--- src/rtl/rice_bit_packer.sv ---
// Packs right-aligned variable-length Rice codewords MSB-first into a continuous
// bitstream and emits it as WORD_W-bit words over a valid/ready handshake.
module rice_bit_packer #(
    parameter int WORD_W   = 16,
    parameter int MAX_CODE = 32,
    parameter int BUF_W    = 48
) (
    input  logic              iClock,
    input  logic              iReset,
    input  logic              iValid,
    input  logic [15:0]       iMSB,
    input  logic [15:0]       iLSB,
    input  logic [15:0]       iBitsUsed,
    output logic              oReady,
    input  logic              iFlush,
    output logic [WORD_W-1:0] oData,
    output logic              oValid,
    input  logic              iReady,
    output logic              oFlushDone,
    output logic [31:0]       oTotalBits,
    output logic              oError
);

    localparam int FW = $clog2(BUF_W + 1);
    localparam logic [FW-1:0] WORD_F = FW'(WORD_W);
    localparam logic [FW-1:0] ROOM_F = FW'(BUF_W - MAX_CODE);

    typedef enum logic [1:0] {RUN, FLUSH, DRAIN} state_t;

    state_t              state, state_n;
    logic [BUF_W-1:0]    acc, acc_s, acc_n, code_ext;
    logic [FW-1:0]       fill, fill_s, fill_n;
    logic [WORD_W-1:0]   data_n;
    logic [31:0]         total_n, code;
    logic [63:0]         mask;
    logic [7:0]          shamt;
    logic                slot_free, accept, bad, take, full_emit, pad_emit, emit;
    logic                valid_n, ready_n, done_n, err_n;

    always_comb begin
        slot_free = !oValid || iReady;
        accept    = iValid && oReady;
        bad       = iBitsUsed > 16'(MAX_CODE);
        take      = accept && !bad && (iBitsUsed != 16'd0);
        full_emit = (fill >= WORD_F) && slot_free;
        pad_emit  = (state == FLUSH) && (fill != '0) && (fill < WORD_F) && slot_free;
        emit      = full_emit || pad_emit;

        // Shift out the emitted word first, then append the new code behind what remains.
        acc_s  = emit ? (acc << WORD_W) : acc;
        fill_s = full_emit ? (fill - WORD_F) : (pad_emit ? '0 : fill);

        mask     = (64'd1 << iBitsUsed) - 64'd1;
        code     = {iMSB, iLSB} & mask[31:0];
        code_ext = BUF_W'(code);
        shamt    = 8'(BUF_W) - 8'(fill_s) - 8'(iBitsUsed);

        acc_n   = take ? (acc_s | (code_ext << shamt)) : acc_s;
        fill_n  = take ? (fill_s + FW'(iBitsUsed)) : fill_s;
        total_n = take ? (oTotalBits + {16'd0, iBitsUsed}) : oTotalBits;
        err_n   = oError || (accept && bad);

        data_n  = emit ? acc[BUF_W-1 -: WORD_W] : oData;
        valid_n = emit ? 1'b1 : (iReady ? 1'b0 : oValid);

        state_n = state;
        done_n  = 1'b0;
        case (state)
            RUN:   if (iFlush) state_n = FLUSH;
            FLUSH: if (fill == '0 || pad_emit) state_n = DRAIN;
            DRAIN: if (slot_free) begin
                state_n = RUN;
                done_n  = 1'b1;
            end
            default: state_n = RUN;
        endcase

        ready_n = (state_n == RUN) && (fill_n <= ROOM_F);
    end

    always_ff @(posedge iClock or negedge iReset) begin
        if (!iReset) begin
            state      <= RUN;
            acc        <= '0;
            fill       <= '0;
            oData      <= '0;
            oValid     <= 1'b0;
            oReady     <= 1'b0;
            oFlushDone <= 1'b0;
            oTotalBits <= '0;
            oError     <= 1'b0;
        end else begin
            state      <= state_n;
            acc        <= acc_n;
            fill       <= fill_n;
            oData      <= data_n;
            oValid     <= valid_n;
            oReady     <= ready_n;
            oFlushDone <= done_n;
            oTotalBits <= total_n;
            oError     <= err_n;
        end
    end

endmodule
--- config.mk ---
export PLATFORM = ihp-sg13g2
export DESIGN_NAME = rice_bit_packer
export DESIGN_NICKNAME = d
export VERILOG_FILES = /design/src/rtl/rice_bit_packer.sv
export SDC_FILE = /design/constraint.sdc
export NUM_CORES = 1
export LEC_CHECK = 0
export BUFFER_PORTS_ARGS = -buffer_cell sg13g2_buf_1
export CAP_MARGIN = 15
export CORE_MARGIN = 20
export CORE_UTILIZATION = 54
export CTS_CLUSTER_SIZE = 5
export DETAILED_ROUTE_END_ITERATION = 10
export PLACE_DENSITY = 0.8
export SLEW_MARGIN = 20
export SYNTH_ARGS = -nofsm -noshare
export SYNTH_HDL_FRONTEND = slang
export SYNTH_SLANG_ARGS = --single-unit
--- constraint.sdc ---
create_clock -name iClock -period 2.8 [get_ports iClock]
set_input_delay 0.42 -clock iClock [delete_from_list [all_inputs] [get_ports iClock]]
set_output_delay 0.42 -clock iClock [all_outputs]
set_load 0.02 [all_outputs]
==> results of run 1 <==
## kinds of logic (layout without fill, tap and decap cells)
group / after synthesis / in the layout / synth area share (%)
AO/OA/AOI/OAI: 311 / 311 / 18.0
multiplexers: 90 / 90 / 10.8
buffers and inverters: 164 / 342 / 8.11
XOR/XNOR: 66 / 66 / 5.29
AND/OR/NAND/NOR: 561 / 561 / 28.6
flip-flops: 108 / 108 / 29.2
## routing by layer
metal / up-vias / part of all wire, %
Metal5: - / 0.54
Metal1: 5099 / -
Metal4: 35 / 8.3
Metal3: 570 / 47
Metal2: 4888 / 44
## cell usage after synthesis (all sizes together) (33+ instances only)
master | number | share of area, %
mux2 | 74 | 7.4
o21ai | 123 | 6.2
nand2 | 133 | 5.3
a21o | 44 | 3.1
nor3 | 33 | 1.9
and2 | 53 | 2.7
a21oi | 77 | 3.9
buf | 130 | 7.1
nor2 | 98 | 4.0
dfrbpq | 108 | 29
nand3 | 65 | 3.3
inv | 34 | 1.0
xnor2 | 52 | 4.2
a221oi | 44 | 3.5
## critical path, cell delays in order (launching register included)
cell and delay, ns:
dfrbpq_1 0.25, or2_1 0.24, nor3_2 0.28, buf_1 0.19, nor3_1 0.07, or4_1 0.22, nand2_1 0.10, buf_2 0.19
mux2_1 0.20, a221oi_1 0.28, o21ai_1 0.18, a221oi_1 0.22, nand2b_1 0.09
## power groups by stage
stage	Clock, uW	Combinational, uW	Sequential (uW)
floorplan	0	896	2180
global placement	0	1230	2170
detailed placement	0	1250	2170
CTS	1330	1250	2150
global route	1380	1380	2150
finish	1300	1290	2150
## flip-flops by register name (all words and copies together), names as in the netlist
register / count
acc: 48
fill: 6
oData: 16
oError: 1
oFlushDone: 1
oReady: 1
oTotalBits: 32
oValid: 1
state: 2
## worst paths after layout
kind	end	slack [ns]	depth (start not counted)
setup / recovery	acc[36]$_DFF_PN0_	0.17	12
hold / removal	oTotalBits[31]$_DFFE_PN0P_	0.28	1
setup reg to reg	acc[36]$_DFF_PN0_	0.17	12
hold reg to reg	oTotalBits[31]$_DFFE_PN0P_	0.28	1
max in group asynchronous	oData[6]$_DFFE_PN0P_	1.59	4
min in group asynchronous	oTotalBits[2]$_DFFE_PN0P_	0.55	1
## per-stage QoR
stage / power, uW / hold slack (ns)
final: 4750 / 0.283
after floorplan: 3070 / 0.263
after global placement: 3400 / 0.269
after detailed placement: 3410 / 0.274
after global routing: 4910 / 0.297
after CTS: 4730 / 0.282
## final cells by class
type,count,area share [%]
Clock buffer,17,3.77
Clock inverter,4,0.110
Inverter,34,0.940
Multi-Input combinational cell,1028,57.2
Sequential cell,108,26.6
Timing Repair Buffer,287,11.3
## placed cells by master (no fill, tap or decap), types with 17 or more instances in the layout
cell type and n:
nand2b_1 22, a22oi_1 23, nand4_1 32, a21oi_1 76, xnor2_1 52, buf_2 26
inv_1 37, a221oi_1 44, and2_1 53, or2_1 26, dfrbpq_1 108, nor3_1 28
buf_1 250, nor2_1 96, and4_1 17, a21o_1 44, nand3b_1 18, mux2_1 74
nand2_1 133, o21ai_1 123, nand3_1 65
## repair_timing
item                       4_1_cts  5_1_grt
setup endpoints to repair        0        5
hold endpoints to repair         0        0
resized for setup                0        1
setup buffers                    0        2
==> impl_metrics.tcl, run 1 <==
set metrics [dict create \
    run_status "complete, but fails checks" \
    violations "fanout limit" \
    grt_pass1_vias 10200 \
    stdcell_count 1478 \
    row_count 47 \
    core-area_um2 32500 \
    wl_metal2_um 19300 \
    cts_buffer_depth 2 \
    worst_slack_ns 0.167 \
    dp_hpwl_um 36300 \
    required_ns 2.97 \
    htree_num_levels 4 \
    syn-num-nets 1353 \
    port_buffers 104 \
    synth_seq_cells 108 \
    grt.total_usage_pct 11.5 \
    critPathArrivalTime_ns 2.81 \
    drv_fanout 1 \
    wl_metal4_um 3690 \
    max_cap_viol_count 0 \
    skew_ns 0.00697 \
    worstReg2RegStart "fill[4]$_DFF_PN0_" \
    grt_use_metal2_pct 26.6 \
    metal3_usage_pct 19.4 \
    syn_area_um2 18100 \
    nNetsFinal 1529 \
    n_fill_cell 1791 \
    io_pins 105 \
    rsz0062_at_grt "no" \
    worst_pin_slew_ns 0.425 \
    viasPerCell 7.17 \
    taps 0 \
    critPathKind "reg2reg" \
    power_frac_clock_pct 27.5 \
    die_w_um 223 \
    place_area_um2 19100 \
    dr.pass1.iters 5 \
    power_density_nw_per_um2 239 \
    antenna_cells 0 \
    drcViolationCount 0 \
    grt_max_degree 17 \
    wl_per_cell_um 29.9 \
    clk_pin_slew_ns 0.03 \
    avgSynthCellArea_um2 13.9 \
    hold_path.class "reg2reg" \
    numClockSinks 108 \
    crit_start "fill[4]$_DFF_PN0_" \
    netSwitchingFraction_pct 25.9 \
    initial_utilization_pct 55.8 \
    vias 10600 \
    wl_metal3_um 21000 \
    finalSetupViolCount 0 \
    insertion_delay_ns 0.31 \
    placed_cells 1455 \
    gp_congestion 0.591 \
    cts_tree "done" \
    min_period_over_period_pct 94.0 \
    synth_warnings 1 \
    dieArea_um2 49800 \
    peakVddDrop_mv 8.94 \
    pre_cts_ws_ns -0.000392 \
    cp_max_fo 8 \
    first_iter_violations 1054 \
    setup_tns_ns 0 \
    maxSlewHeadroom_pct 83.0 \
    multiInputGateArea_um2 11400 \
    end_kind "flip-flop" \
    area.growth.synth_to_final_pct 9.64 \
    hp-start "oTotalBits[31]$_DFFE_PN0P_" \
    pwr-share-seq_pct 45.3 \
    power.switching_uw 1230 \
    yosysSeqAreaShare_pct 29.2 \
    groute.layer.metal4.usage_pct 0.882 \
    slew_violations 0 \
    cts_hold_buf 0 \
    cts_root_buf "buf_8" \
    fin_crit_ns 2.63 \
    design_area_um2 19900 \
    p_leak_uw 0.883 \
    die_y_um 223 \
    globalRouteOverflowTotal 0 \
    top_usage_layer "Metal2" \
    timing_hold_violations_final 0 \
    antenna_found_initial 0 \
    drive_gt1_share_pct 4.87 \
    wl_um 44300 \
    grt_pass1_wl_um 68200 \
    fmax_ghz 0.380 \
    register_area_um2 5290 \
    startpoint_type "flip-flop" \
    p_int_uw 3510 \
    netlist_instances 1300 \
    synth_cell_types 36 \
    pwr-share-comb_pct 27.2 \
    cts_buffers 17 \
    final_core_util_pct 61.2 \
    synth_ff_type "dfrbpq_1" \
    final_antenna_net_count 0 \
]
No activity file was read; power rests on OpenSTA's default activity.
==> run 2, diff against run 1 <==
Settings changed: BUFFER_PORTS_ARGS -buffer_cell sg13g2_buf_1 to -buffer_cell sg13g2_buf_4.
==> run 2 against run 1 <==
Effect of this change:
- the run still ends with fanout limit unresolved
- final cell count rose by 0.27%
- first-iteration DRC count fell by 18%
- routed wire length rose by 0.76%
- total power rose by 1.1%
- highest routed layer unchanged
- largest power group unchanged
- worst setup slack improved by 0.0085 ns
==> impl_metrics.tcl, run 2 (synthesized netlist as in run 1, its figures left out) <==
set metrics [dict create \
    most-common-layout-cells "160 x buf_1, 133 x nand2_1, 123 x o21ai_1" \
    nNetsFinal 1533 \
    crit_buf_inv 4 \
    critPathArrivalTime_ns 2.78 \
    slew_violations 0 \
    vias 10700 \
    p_int_uw 3550 \
    end_kind "flip-flop" \
    critPathKind "reg2reg" \
    setup_tns_ns 0 \
    largest_register "acc" \
    finalSetupViolCount 0 \
    slowest_stage "mux4_1" \
    peakVddDrop_mv 4.43 \
    core-area_um2 32500 \
    fmax_ghz 0.381 \
    critical_path.cell_chain "or2_1 -> nor3_2 -> buf_1 -> o21ai_1 -> or4_1 -> nand2_1 -> buf_8 -> buf_1 -> mux4_1 -> inv_1 -> o21ai_1 -> nand3_1 -> nand4_1" \
    antenna_found_initial 0 \
    dr.pass1.iters 5 \
    power_density_nw_per_um2 232 \
    worst_pin_slew_ns 0.444 \
    dieArea_um2 49800 \
    cp_max_fo 8 \
    final_core_util_pct 63.5 \
    rsz0062_at_grt "no" \
    startpoint_type "flip-flop" \
    wl_um 44600 \
    grt.total_usage_pct 11.6 \
    viasPerCell 7.23 \
    ctsResizeCount 0 \
    cts_buffer_depth 2 \
    initial_utilization_pct 55.8 \
    p_leak_uw 0.866 \
    first_iter_violations 860 \
    drive_gt1_share_pct 11.1 \
    globalRouteOverflowTotal 0 \
    violations "fanout limit" \
    htree_num_levels 4 \
    crit_family "simple AND/OR/NAND/NOR gates" \
    drcViolationCount 0 \
    cts_tree "done" \
    grt_pass1_vias 10100 \
    layout_commonest_cell "buf_1" \
    cts_root_buf "buf_8" \
    timing_hold_violations_final 0 \
    reg_top3 "acc x48, oTotalBits x32, oData x16" \
    max_cap_viol_count 0 \
    taps 0 \
    final_antenna_net_count 0 \
    pwr-share-seq_pct 44.8 \
    grt_pass1_wl_um 68700 \
    clk_pin_slew_ns 0.03 \
    gp_congestion 0.558 \
    antenna_cells 0 \
    power_frac_clock_pct 27.3 \
    skew_ns 0.00283 \
    numClockSinks 108 \
    min_period_over_period_pct 93.7 \
    wl_per_cell_um 30.1 \
    row_count 47 \
    io_pins 105 \
    maxSlewHeadroom_pct 82.3 \
    required_ns 2.95 \
    die_y_um 223 \
    n_fill_cell 1704 \
    hold_path.class "reg2reg" \
    cts_buffers 17 \
    power.switching_uw 1240 \
    critPathMaxStageDelay_ns 0.33 \
    fin_crit_ns 2.62 \
    run_status "complete, but fails checks" \
    die_w_um 223 \
    grt_max_degree 17 \
    area.growth.synth_to_final_pct 13.8 \
    drv_fanout 1 \
    dp_hpwl_um 36700 \
    netSwitchingFraction_pct 25.9 \
    pwr-share-comb_pct 27.9 \
    insertion_delay_ns 0.30 \
    largest_reg_flops 48 \
    port_buffers 104 \
    holdWs_ns 0.285 \
]
-- run 2: changes by cell type in the layout (fill, tap and decap cells not counted) --
cell     delta
buf_1      -90
buf_2       -8
buf_4     +101
buf_8       +1
nor2b_1     +1
nor2b_2     -1
-- run 2: cell type report --
type	instances	area, um2	share of cell area [%]
Clock buffer	17	749	3.63
Timing Repair Buffer	291	3020	14.6
Clock inverter	4	21.8	0.106
Inverter	34	187	0.906
Sequential cell	108	5290	25.6
Multi-Input combinational cell	1028	11400	55.1
-- run 2: final timing paths --
| path | start | to | slack (ns) | cells after the start |
|---|---|---|---|---|
| min in group asynchronous | iReset | acc[14]$_DFF_PN0_ | 0.35 | 1 |
| max in group asynchronous | iReset | acc[32]$_DFF_PN0_ | 1.66 | 4 |
| setup / recovery | fill[4]$_DFF_PN0_ | acc[45]$_DFF_PN0_ | 0.18 | 13 |
| hold / removal | acc[6]$_DFF_PN0_ | acc[6]$_DFF_PN0_ | 0.29 | 2 |
| setup reg to reg | fill[4]$_DFF_PN0_ | acc[45]$_DFF_PN0_ | 0.18 | 13 |
| hold reg to reg | acc[6]$_DFF_PN0_ | acc[6]$_DFF_PN0_ | 0.29 | 2 |
-- run 2: power by group through the flow --
stage / logic (uW) / registers [uW] / clock network, uW
after floorplan: 896 / 2180 / 0
after global placement: 1270 / 2170 / 0
after detailed placement: 1290 / 2170 / 0
after CTS: 1290 / 2150 / 1330
after global routing: 1430 / 2150 / 1390
final: 1340 / 2150 / 1310
-- run 2: worst register-to-register path, delay by kind of cell (launching register included) --
family / cells / stage delay [ns]
AND/OR/NAND/NOR: 6 / 1.12
buffers and inverters: 4 / 0.59
multiplexers: 1 / 0.33
flip-flops: 1 / 0.24
AO/OA/AOI/OAI: 2 / 0.21
-- run 2: timing repair --
action,4_1_cts,5_1_grt
endpoints found under the setup margin,0,3
setup buffers,0,3
hold buffers,0,0
-- run 2: through the flow --
stage          area, um2  instances  worst slack (ns)  power [uW]
2_1_floorplan      18100       1300             0.511        3070
3_3_place_gp       19800       1458            0.0603        3430
3_5_place_dp       19800       1458            0.0214        3460
4_1_cts            20600       1479             0.206        4770
5_1_grt            20600       1482            0.0324        4970
6_report           20600       1482             0.175        4800
-- run 2: metal layers --
metal	up-vias	wire length, um	global-route usage (%)
Metal2	4999	19900	27.2
Metal5	-	194	0
Metal3	585	21200	19.7
Metal1	5101	-	-
Metal4	25	3280	0.463
